--- config.mk ---
export PLATFORM = ihp-sg13g2
export DESIGN_NAME = turkey_tally_flat
export DESIGN_NICKNAME = d
export VERILOG_FILES = /design/src/rtl/turkey_pkg.sv /design/src/rtl/turkey_tally_if.sv /design/src/rtl/turkey_idle_timer.sv /design/src/rtl/turkey_tally.sv /design/src/flat_wrapper.sv
export SDC_FILE = /design/constraint.sdc
export NUM_CORES = 1
export LEC_CHECK = 0
export BUFFER_PORTS_ARGS = -buffer_cell sg13g2_buf_2
export CAP_MARGIN = 5
export CORE_UTILIZATION = 50
export CTS_CLUSTER_DIAMETER = 60
export DETAILED_ROUTE_END_ITERATION = 8
export PLACE_DENSITY = 0.86
export SLEW_MARGIN = 40
export SYNTH_ARGS = -nofsm -noshare
export SYNTH_HDL_FRONTEND = slang
export SYNTH_SLANG_ARGS = --single-unit
--- constraint.sdc ---
create_clock -name clk -period 1.35 [get_ports clk]
set_input_delay 0.135 -clock clk [delete_from_list [all_inputs] [get_ports clk]]
set_output_delay 0.135 -clock clk [all_outputs]
set_load 0.02 [all_outputs]
--- src/rtl/turkey_pkg.sv ---
`default_nettype none
// ============================================================================
// Module      : turkey_pkg
// Description : Shared constants, BCD digit type and BCD step helpers for the
//               turkey crossing tally.
// Revision    : 1.0 - initial release
// ============================================================================
package turkey_pkg;

  localparam int DEF_MAX_COUNT  = 99;
  localparam int DEF_IDLE_LIMIT = 4;
  localparam int BCD_W          = 4;
  localparam int MAG_W          = 7;
  localparam int SECS_W         = 4;

  typedef struct packed {
    logic [BCD_W-1:0] tens;
    logic [BCD_W-1:0] ones;
  } bcd_t;

  // Two-digit BCD +1 with ones-to-tens carry.
  function automatic bcd_t bcd_inc(input bcd_t d);
    bcd_t r;
    r = d;
    if (d.ones == 4'd9) begin
      r.ones = 4'd0;
      r.tens = d.tens + 4'd1;
    end else begin
      r.ones = d.ones + 4'd1;
    end
    return r;
  endfunction

  // Two-digit BCD -1 with borrow from tens.
  function automatic bcd_t bcd_dec(input bcd_t d);
    bcd_t r;
    r = d;
    if (d.ones == 4'd0) begin
      r.ones = 4'd9;
      r.tens = d.tens - 4'd1;
    end else begin
      r.ones = d.ones - 4'd1;
    end
    return r;
  endfunction

endpackage
`default_nettype wire

--- src/rtl/turkey_tally_if.sv ---
`default_nettype none
// ============================================================================
// Module      : turkey_tally_if
// Description : Event inputs and tally/idle status outputs of turkey_tally.
// Revision    : 1.0 - initial release
// ============================================================================
interface turkey_tally_if;
  import turkey_pkg::*;

  logic              l_r_count;
  logic              r_l_count;
  logic              reset_timer;
  logic              qsec;
  logic              clr;
  logic              neg;
  logic [MAG_W-1:0]  mag;
  logic [BCD_W-1:0]  tens;
  logic [BCD_W-1:0]  ones;
  logic              sat;
  logic [SECS_W-1:0] idle_secs;
  logic              idle_flag;

  modport master (
    output l_r_count, r_l_count, reset_timer, qsec, clr,
    input  neg, mag, tens, ones, sat, idle_secs, idle_flag
  );

  modport slave (
    input  l_r_count, r_l_count, reset_timer, qsec, clr,
    output neg, mag, tens, ones, sat, idle_secs, idle_flag
  );

endinterface
`default_nettype wire

--- src/rtl/turkey_idle_timer.sv ---
`default_nettype none
// ============================================================================
// Module      : turkey_idle_timer
// Description : Counts quarter-second strobes into whole idle seconds
//               (saturating at 15) and flags when the idle limit is reached.
// Revision    : 1.0 - initial release
// ============================================================================
module turkey_idle_timer
  import turkey_pkg::*;
#(
  parameter int IDLE_LIMIT = DEF_IDLE_LIMIT
) (
  input  wire logic              clk,
  input  wire logic              rst_n,
  input  wire logic              reset_timer,
  input  wire logic              qsec,
  output logic [SECS_W-1:0]      idle_secs,
  output logic                   idle_flag
);

  localparam logic [SECS_W-1:0] LIMIT    = SECS_W'(IDLE_LIMIT);
  localparam logic [SECS_W-1:0] SECS_MAX = '1;

  logic [1:0]        quarter;
  logic [SECS_W-1:0] secs;

  // Quarter counter and seconds; reset_timer wins over a coincident strobe.
  always_ff @(posedge clk or negedge rst_n) begin
    if (!rst_n) begin
      quarter <= 2'd0;
      secs    <= '0;
    end else if (reset_timer) begin
      quarter <= 2'd0;
      secs    <= '0;
    end else if (qsec) begin
      quarter <= quarter + 2'd1;
      if (quarter == 2'd3 && secs != SECS_MAX) begin
        secs <= secs + 1'b1;
      end
    end
  end

  assign idle_secs = secs;
  assign idle_flag = (secs >= LIMIT);

endmodule
`default_nettype wire

--- src/rtl/turkey_tally.sv ---
`default_nettype none
// ============================================================================
// Module      : turkey_tally
// Description : Edge-detects turkey crossing events into a saturating signed
//               net tally kept in sign-magnitude plus incremental BCD, and
//               hosts the idle timer.
// Revision    : 1.0 - initial release
// ============================================================================
module turkey_tally
  import turkey_pkg::*;
#(
  parameter int MAX_COUNT  = DEF_MAX_COUNT,
  parameter int IDLE_LIMIT = DEF_IDLE_LIMIT
) (
  input  wire logic     clk,
  input  wire logic     rst_n,
  turkey_tally_if.slave bus
);

  localparam logic [MAG_W-1:0] MAX_MAG = MAG_W'(MAX_COUNT);

  logic             lr_prev;
  logic             rl_prev;
  logic             inc;
  logic             dec;
  logic             neg_q;
  logic             neg_next;
  logic [MAG_W-1:0] mag_q;
  bcd_t             digits_q;
  logic             up;
  logic             down;
  logic [SECS_W-1:0] idle_secs;
  logic             idle_flag;

  // Previous samples of the event inputs; these keep sampling during clr.
  always_ff @(posedge clk or negedge rst_n) begin
    if (!rst_n) begin
      lr_prev <= 1'b0;
      rl_prev <= 1'b0;
    end else begin
      lr_prev <= bus.l_r_count;
      rl_prev <= bus.r_l_count;
    end
  end

  assign inc = bus.l_r_count & ~lr_prev;
  assign dec = bus.r_l_count & ~rl_prev;

  // Reduce the event pair to a magnitude step direction and the next sign.
  always_comb begin
    up       = 1'b0;
    down     = 1'b0;
    neg_next = neg_q;
    if (inc && !dec) begin
      if (neg_q) begin
        down = 1'b1;
        if (mag_q == MAG_W'(1)) neg_next = 1'b0;
      end else begin
        up = 1'b1;
      end
    end else if (dec && !inc) begin
      if (neg_q) begin
        up = 1'b1;
      end else if (mag_q == '0) begin
        up       = 1'b1;
        neg_next = 1'b1;
      end else begin
        down = 1'b1;
      end
    end
    // Growth past the limit is dropped; steps toward zero always apply.
    if (mag_q == MAX_MAG) up = 1'b0;
  end

  // Tally state: magnitude and BCD digits move together, one step per edge.
  always_ff @(posedge clk or negedge rst_n) begin
    if (!rst_n) begin
      neg_q    <= 1'b0;
      mag_q    <= '0;
      digits_q <= '0;
    end else if (bus.clr) begin
      neg_q    <= 1'b0;
      mag_q    <= '0;
      digits_q <= '0;
    end else begin
      neg_q <= neg_next;
      if (up) begin
        mag_q    <= mag_q + 1'b1;
        digits_q <= bcd_inc(digits_q);
      end else if (down) begin
        mag_q    <= mag_q - 1'b1;
        digits_q <= bcd_dec(digits_q);
      end
    end
  end

  turkey_idle_timer #(
    .IDLE_LIMIT (IDLE_LIMIT)
  ) u_idle_timer (
    .clk         (clk),
    .rst_n       (rst_n),
    .reset_timer (bus.reset_timer),
    .qsec        (bus.qsec),
    .idle_secs   (idle_secs),
    .idle_flag   (idle_flag)
  );

  assign bus.neg       = neg_q;
  assign bus.mag       = mag_q;
  assign bus.tens      = digits_q.tens;
  assign bus.ones      = digits_q.ones;
  assign bus.sat       = (mag_q == MAX_MAG);
  assign bus.idle_secs = idle_secs;
  assign bus.idle_flag = idle_flag;

endmodule
`default_nettype wire

--- src/flat_wrapper.sv ---
// flat-port wrapper written by rule: the top's interface ports become plain ports
module turkey_tally_flat import turkey_pkg::*;
#(
  parameter int MAX_COUNT  = DEF_MAX_COUNT,
  parameter int IDLE_LIMIT = DEF_IDLE_LIMIT
)
  (clk, rst_n, bus_l_r_count, bus_r_l_count, bus_reset_timer, bus_qsec, bus_clr, bus_neg, bus_mag, bus_tens, bus_ones, bus_sat, bus_idle_secs, bus_idle_flag);
  turkey_tally_if bus_i ();
  input  wire logic clk;
  input  wire logic rst_n;
  input wire logic [$bits(bus_i.l_r_count)-1:0] bus_l_r_count;
  input wire logic [$bits(bus_i.r_l_count)-1:0] bus_r_l_count;
  input wire logic [$bits(bus_i.reset_timer)-1:0] bus_reset_timer;
  input wire logic [$bits(bus_i.qsec)-1:0] bus_qsec;
  input wire logic [$bits(bus_i.clr)-1:0] bus_clr;
  output wire logic [$bits(bus_i.neg)-1:0] bus_neg;
  output wire logic [$bits(bus_i.mag)-1:0] bus_mag;
  output wire logic [$bits(bus_i.tens)-1:0] bus_tens;
  output wire logic [$bits(bus_i.ones)-1:0] bus_ones;
  output wire logic [$bits(bus_i.sat)-1:0] bus_sat;
  output wire logic [$bits(bus_i.idle_secs)-1:0] bus_idle_secs;
  output wire logic [$bits(bus_i.idle_flag)-1:0] bus_idle_flag;
  assign bus_i.l_r_count = bus_l_r_count;
  assign bus_i.r_l_count = bus_r_l_count;
  assign bus_i.reset_timer = bus_reset_timer;
  assign bus_i.qsec = bus_qsec;
  assign bus_i.clr = bus_clr;
  assign bus_neg = bus_i.neg;
  assign bus_mag = bus_i.mag;
  assign bus_tens = bus_i.tens;
  assign bus_ones = bus_i.ones;
  assign bus_sat = bus_i.sat;
  assign bus_idle_secs = bus_i.idle_secs;
  assign bus_idle_flag = bus_i.idle_flag;
  turkey_tally #(.MAX_COUNT(MAX_COUNT), .IDLE_LIMIT(IDLE_LIMIT)) u_core (.clk(clk), .rst_n(rst_n), .bus(bus_i));
endmodule
=== Word level (Yosys, flattened, before mapping) ===
Index checks and enable logic that the tools add are counted.

* Bits in registers: 24
* Input bits: 7
* Output and inout bits: 22
* Logic and storage cells: 72

* Add/subtract/negate cells: 8
* Order comparisons: 1
* Eq/ne operators: 6
* Muxes and demuxes: 31
* Bitwise gates (word level): 4
* Reductions and logical operators: 14

{| class="wikitable"
|+ Operator list
! cell !! number
|-
| 4-bit 2-to-1 mux || 7
|-
| 8-bit 2-to-1 mux || 3
|-
| 7-bit 2-to-1 mux || 3
|-
| 1-bit 2-to-1 mux || 16
|-
| 4-bit by 1-bit adder with 4-bit output, second input constant || 3
|-
| 3-bit nonzero test || 3
|-
| 4-bit by 1-bit subtractor with 4-bit output, second input constant || 2
|-
| 7-bit by 1-bit adder with 7-bit output, second input constant || 1
|-
| 7-bit by 1-bit equality test with 1-bit output, second input constant || 1
|-
| 7-bit equality test, second input constant || 1
|-
| 7-bit logical NOT || 1
|-
| 7-bit by 1-bit subtractor with 7-bit output, second input constant || 1
|-
| 4-bit equality test, second input constant || 1
|-
| 4-bit by 3-bit >= comparator with 1-bit output, second input constant || 1
|-
| 4-bit logical NOT || 1
|-
| 2-bit 2-to-1 mux || 2
|-
| 4-bit != test, second input constant || 1
|-
| 2-bit nonzero test || 2
|-
| 1-bit logical AND || 3
|-
| 3-bit != test, second input constant || 1
|-
| 3-bit AND reduction || 1
|-
| 2-bit by 1-bit adder with 2-bit output, second input constant || 1
|-
| 1-bit bitwise AND || 2
|-
| 2-bit equality test, second input constant || 1
|-
| 3 further kinds || 5
|}

=== Logic depth before layout (Yosys ltp) ===
* Depth in word-level cells: 9
* Depth in mapped cells: 9
* Mapped depth without buffers: 7

=== By module ===
A second synthesis with hierarchy kept.

* Cells, all modules: 188
* Area, all modules: 2839.4 um^2

{| class="wikitable"
|+ Modules (own cells, without submodules)
! module !! times used !! cells an instance !! area an instance (um^2) !! sequential area each (um^2)
|-
| turkey_tally || 1 || 159 || 2313.2 || 881.8
|-
| turkey_idle_timer || 1 || 29 || 526.2 || 293.9
|}

=== Worst setup path after synthesis ===
Ideal clock, no wire load.

* Path kind: register to register
* Start: register u_core.mag_q[0], in the netlist u_core.bus.mag[0]
* End: register u_core.digits_q (netlist bit u_core.bus.tens[3])
* Library setup time: 0.122 ns
* Data arrival time: 1.314 ns
* Required time: 1.228 ns
* Setup slack: -0.085 ns
* Stages on the path, launching flop included: 9
* Buffers on the path: 1
* Period minus slack after synthesis: 1.435 ns
* Cells stage by stage: dfrbpq_1 buf_8 and2_1 nand4_1 inv_2 nor2_2 or4_1 a21oi_1 mux2_1

* Elaborated cells on any way between the ends: 17
* Those cells by class: eq/ne (2); mux (11); reduce/logical (4)

{| class="wikitable"
|+ RTL lines
! element !! RTL line !! source
|-
| start, declared || turkey_tally.sv:28 || <nowiki>logic [MAG_W-1:0] mag_q;</nowiki>
|-
| start signal, assigned || turkey_tally.sv:88 || <nowiki>mag_q <= mag_q + 1'b1;</nowiki>
|-
| start signal, assigned || turkey_tally.sv:91 || <nowiki>mag_q <= mag_q - 1'b1;</nowiki>
|-
| 7-bit equality test * || -- ||
|-
| net bus_sat || flat_wrapper.sv:20 || <nowiki>output wire logic [$bits(bus_i.sat)-1:0] bus_sat;</nowiki>
|-
| 1-bit 2-to-1 mux * || turkey_tally.sv:72 || <nowiki>if (mag_q == MAX_MAG) up = 1'b0;</nowiki>
|-
| 3-bit != test (no line), or another cell as far along || -- ||
|-
| 3-bit AND reduction (no line) / 8-bit 2-to-1 mux (equally long branches) || -- ||
|-
| end signal, assigned || turkey_tally.sv:89 || <nowiki>digits_q <= bcd_inc(digits_q);</nowiki>
|-
| end signal, assigned || turkey_tally.sv:92 || <nowiki>digits_q <= bcd_dec(digits_q);</nowiki>
|-
| end, declared || turkey_tally.sv:29 || <nowiki>bcd_t digits_q;</nowiki>
|}

The timed path passes the listed nets; every way through them passes the cells marked *.
A chain may end at the register's enable or synchronous reset.

=== Worst setup path after layout ===
* Start: register u_core.mag_q[0], in the netlist u_core.bus.mag[0]
* End: register u_core.digits_q (netlist bit u_core.bus.tens[3])

* Word-level cells in the longest chain between the ends: 8
* Elaborated cells on any way between the ends: 17
* Those cells by class: eq/ne (2); mux (11); reduce/logical (4)

{| class="wikitable"
|+ Ends and longest elaborated chain
! element !! RTL line !! source
|-
| 7-bit logical NOT || turkey_tally.sv:64 || <nowiki>end else if (mag_q == '0) begin</nowiki>
|-
| 1-bit 2-to-1 mux || turkey_tally.sv:64 ||
|-
| 1-bit 2-to-1 mux || turkey_tally.sv:62 || <nowiki>if (neg_q) begin</nowiki>
|-
| 1-bit 2-to-1 mux || turkey_tally.sv:61 || <nowiki>end else if (dec && !inc) begin</nowiki>
|-
| 1-bit 2-to-1 mux || turkey_tally.sv:54 || <nowiki>if (inc && !dec) begin</nowiki>
|-
| 1-bit 2-to-1 mux || turkey_tally.sv:72 ||
|-
| 3-bit != test (no line), or another cell as far along || -- ||
|-
| 3-bit AND reduction (no line) / 8-bit 2-to-1 mux (equally long branches) || -- ||
|}

Several ways; a longest one is shown, not always the timed one.

==> qor.tcl <==
set qor(clock_buffers_created_by_tritoncts) 5
set qor(crit_cells) 8
set qor(cts_tree) {done}
set qor(critPathKind) {reg -> reg}
set qor(critPathRequiredTime_ns) 1.43
set qor(synthDominantCellAreaShare_pct) 44.5
set qor(synthesis.instances) 171
set qor(worst_clock_skew_ns) 0.00766
set qor(power_density_nw_per_um2) 871
set qor(antenna_violations_before_repair) 0
set qor(timing.critical_path.to_type) {flop}
set qor(globalRouteTotalUtil_pct) 6.71
set qor(drt-total-wl_mm) 5.16
set qor(synth-simple-area-share_pct) 29.1
set qor(reg2reg_depth) 8
set qor(drt-pass1-iter-count) 4
set qor(final.fill_count) 261
set qor(post_layout_nonfiller_instances) 234
set qor(use_metal4_pct) 0
set qor(failed_checks) {setup timing}
set qor(status) {complete, but fails checks}
set qor(netlist-cell-type-count) 35
set qor(cts.hold.buffers_added) 0
set qor(power.switching_fraction_pct) 32.1
set qor(groute.layer.metal3.usage_pct) 9.69
set qor(synth_top_flop_cell) {sg13g2_dfrbpq_1}
set qor(std_cell_rows) 18
set qor(worst_setup_hold_path_clk_slew_ns) 0.05
set qor(grt_setup_unrepaired) {yes}
set qor(worstPathCellList) {nor4_2, nand4_1, nand3_1, and4_1, a22oi_1, buf_4, a21oi_2, mux2_1}
set qor(metal4_wirelength_um) 215
set qor(final_hold_viols) 0
set qor(maxCapViolCount) 0
set qor(synth_common_cells) {sg13g2_dfrbpq_1 (24), sg13g2_nor2_1 (21), sg13g2_o21ai_1 (15), sg13g2_a21oi_1 (11), sg13g2_nand2_1 (11)}
set qor(fraction_of_layout_instances_using_a_drive_strength_above_1_pct) 23.9
set qor(grt_overflow_total) 0
set qor(power_report.internal_total_mw) 1.91
set qor(final_critical_path_setup_slack_ns) -0.0649
set qor(synthXorXnorAreaFrac_pct) 5.50
set qor(vias_in_the_first_global_route) 1418
set qor(route.vias.total) 1420
set qor(via_per_inst) 6.07
set qor(pins_over_their_fanout_limit) 0
set qor(critical_path.top_delay_family) {simple AND/OR/NAND/NOR gates}
set qor(grt_first_pass_wirelength_mm) 8.50
set qor(groute.layer.metal2.usage_pct) 18.2
set qor(layout.nets) 241
set qor(final_count_of_pins_violating_max_slew) 0
set qor(timing.critical_path.buf_inv) 1
set qor(max_stage_delay_ns) 0.20
set qor(antenna-diode-count) 0
set qor(synth.area.mux_share_pct) 1.37
set qor(finalCritPeriodShare_pct) 105
set qor(worst_ep_arrival_time_ns) 1.50
set qor(synth_seq_area_share_pct) 44.5
set qor(post-route-drc-count) 0
set qor(place.gp.congestion) 0.483
set qor(synthesis.area_per_instance_um2) 15.4
set qor(syn-num-nets) 178
set qor(largest_family_of_logic_cells_by_synthesized_area) {simple AND/OR/NAND/NOR gates}
set qor(start_kind) {flop}
set qor(initial_utilization_pct) 53.9
set qor(chipHeight_um) 108
set qor(final.min_clock_period_ns) 1.41
set qor(leakagePower_nw) 121
set qor(io_buffers) 28
set qor(worstHoldPathType) {in -> reg}
set qor(drt-wirelength-per-cell_um) 22.0
set qor(post_dp_cell_area_um2) 3020
set qor(top_usage_layer) {Metal2}
set qor(power.ir.vdd_worst_uv) 5040
set qor(multi_input_area_um2) 1380
set qor(seqCellArea_um2) 1190
set qor(finalSetupViolations) 4
set qor(placedCellCount) 219
set qor(syn-cell-area_um2) 2640
set qor(combinationalPowerShare_pct) 41.1
set qor(p_clk_share_pct) 11.0
set qor(critical_path.slowest_cell) {sg13g2_nand4_1}
set qor(hold_path_depth) 1
set qor(worst-path-max-fanout) 4
set qor(ys_top_cells_by_area) {sg13g2_dfrbpq_1 (45%), sg13g2_nor2_1 (5.8%), sg13g2_o21ai_1 (5.2%)}
set qor(design.die.area_um2) 11600
set qor(numClockSinks) 24
set qor(netSwitchingPower_uw) 903
set qor(synth_seq_cells) 24
set qor(finish.utilization_pct) 65.9
set qor(area.growth.synth_to_final_pct) 22.3
set qor(post-synth-top-count-cell) {sg13g2_dfrbpq_1}
set qor(slew_headroom_pct) 90.9
set qor(root_buffer) {sg13g2_buf_4}
set qor(metal2_length_mm) 2.84
set qor(power.share.sequential_pct) 48.0
set qor(die_w_um) 108
set qor(tap_cells) 0
set qor(place.detailed.hpwl_mm) 3.91
set qor(clk_path_buf_depth) 2
set qor(max_clock_freq_mhz) 707
set qor(cts_htree_levels) 2
set qor(drt_iter0_markers) 142
set qor(synth_top_cell_by_area) {sg13g2_dfrbpq_1}
set qor(synth-compound-area-share_pct) 15.2
set qor(final_instance_area_um2) 3230
set qor(tightestPinTransition_ns) 0.229
set qor(routed-wl-metal3_mm) 2.10
set qor(clk-insertion-delay-late_ns) 0.20
set qor(antenna_violating_nets_left) 0
set qor(ys.warnings.count) 1
set qor(num_io_pins) 29
set qor(grt_start_max_net_pins) 9
set qor(core_area_um2) 4900
power groups by stage:
stage / Sequential (mW) / Clock [mW] / Combinational (mW)
floorplan: 1.48 / 0 / 0.613
global placement: 1.36 / 0 / 1.05
detailed placement: 1.36 / 0 / 1.07
CTS: 1.35 / 0.320 / 1.08
global route: 1.37 / 0.349 / 1.30
finish: 1.35 / 0.308 / 1.16
path summary, 6_finish.rpt:
path                                                      from                          endpoint  slack, ns
worst max-delay path                         u_core.bus.mag[0]                u_core.bus.tens[3]      -0.06
worst min-delay path                             bus_l_r_count                    u_core.lr_prev       0.04
worst max register to register               u_core.bus.mag[0]                u_core.bus.tens[3]      -0.06
worst min register to register  u_core.u_idle_timer.quarter[0]    u_core.u_idle_timer.quarter[0]       0.34
max in group asynchronous                                rst_n  u_core.u_idle_timer.idle_secs[1]       0.87
min in group asynchronous                                rst_n                u_core.bus.ones[3]       0.18
metal layers:
layer	vias up	part of all wire, %
Metal1	753	-
Metal2	619	55
Metal3	48	41
Metal5	-	0
Metal4	0	4.2
flip-flops by register name (all words and copies together), names as in the netlist:
name                           cells
u_core.bus.mag                     7
u_core.bus.neg                     1
u_core.bus.ones                    4
u_core.bus.tens                    4
u_core.lr_prev                     1
u_core.rl_prev                     1
u_core.u_idle_timer.idle_secs      4
u_core.u_idle_timer.quarter        2
cell families (layout without fill, tap and decap cells):
family                 after synthesis  count (layout)
AO/OA/AOI/OAI                       40              40
XOR/XNOR                            10              10
buffers and inverters               13              76
flip-flops                          24              24
multiplexers                         2               2
AND/OR/NAND/NOR                     82              82
through the flow:
| step | hold WS (ns) | setup TNS, ns | power (mW) | setup WS, ns |
|---|---|---|---|---|
| after CTS | 0.0331 | -0.0333 | 2.75 | -0.0189 |
| after global placement | 0.239 | 0 | 2.41 | 0.0155 |
| after global routing | 0.0228 | -1.18 | 3.01 | -0.146 |
| after floorplan | 0.167 | -0.0229 | 2.09 | -0.0229 |
| after detailed placement | 0.241 | -0.0324 | 2.43 | -0.0196 |
| final | 0.0406 | -0.158 | 2.81 | -0.0649 |
cell usage in the layout, fill, tap and decap left out, drive strengths merged, types with 7 or more instances in the layout:
| cell type | instances |
|---|---|
| nand2 | 12 |
| a21oi | 11 |
| nor2b | 8 |
| nor2 | 22 |
| inv | 7 |
| xor2 | 7 |
| a22oi | 9 |
| dfrbpq | 24 |
| buf | 69 |
| o21ai | 15 |
| nand3 | 9 |
what timing repair did:
action                     4_1_cts  5_1_grt
setup buffers                    1        8
hold endpoints to repair         0        0
resized for setup                0       11
setup endpoints to repair        5       15
pin swaps                        0       15
area by class of cell:
cell class	count	share of cell area [%]
inverters	7	1.35
repair buffers	62	16.4
clock buffers	7	2.70
flip-flops and latches	24	36.7
multi-input cells	134	42.8
Power figures use the tool's default switching activity.
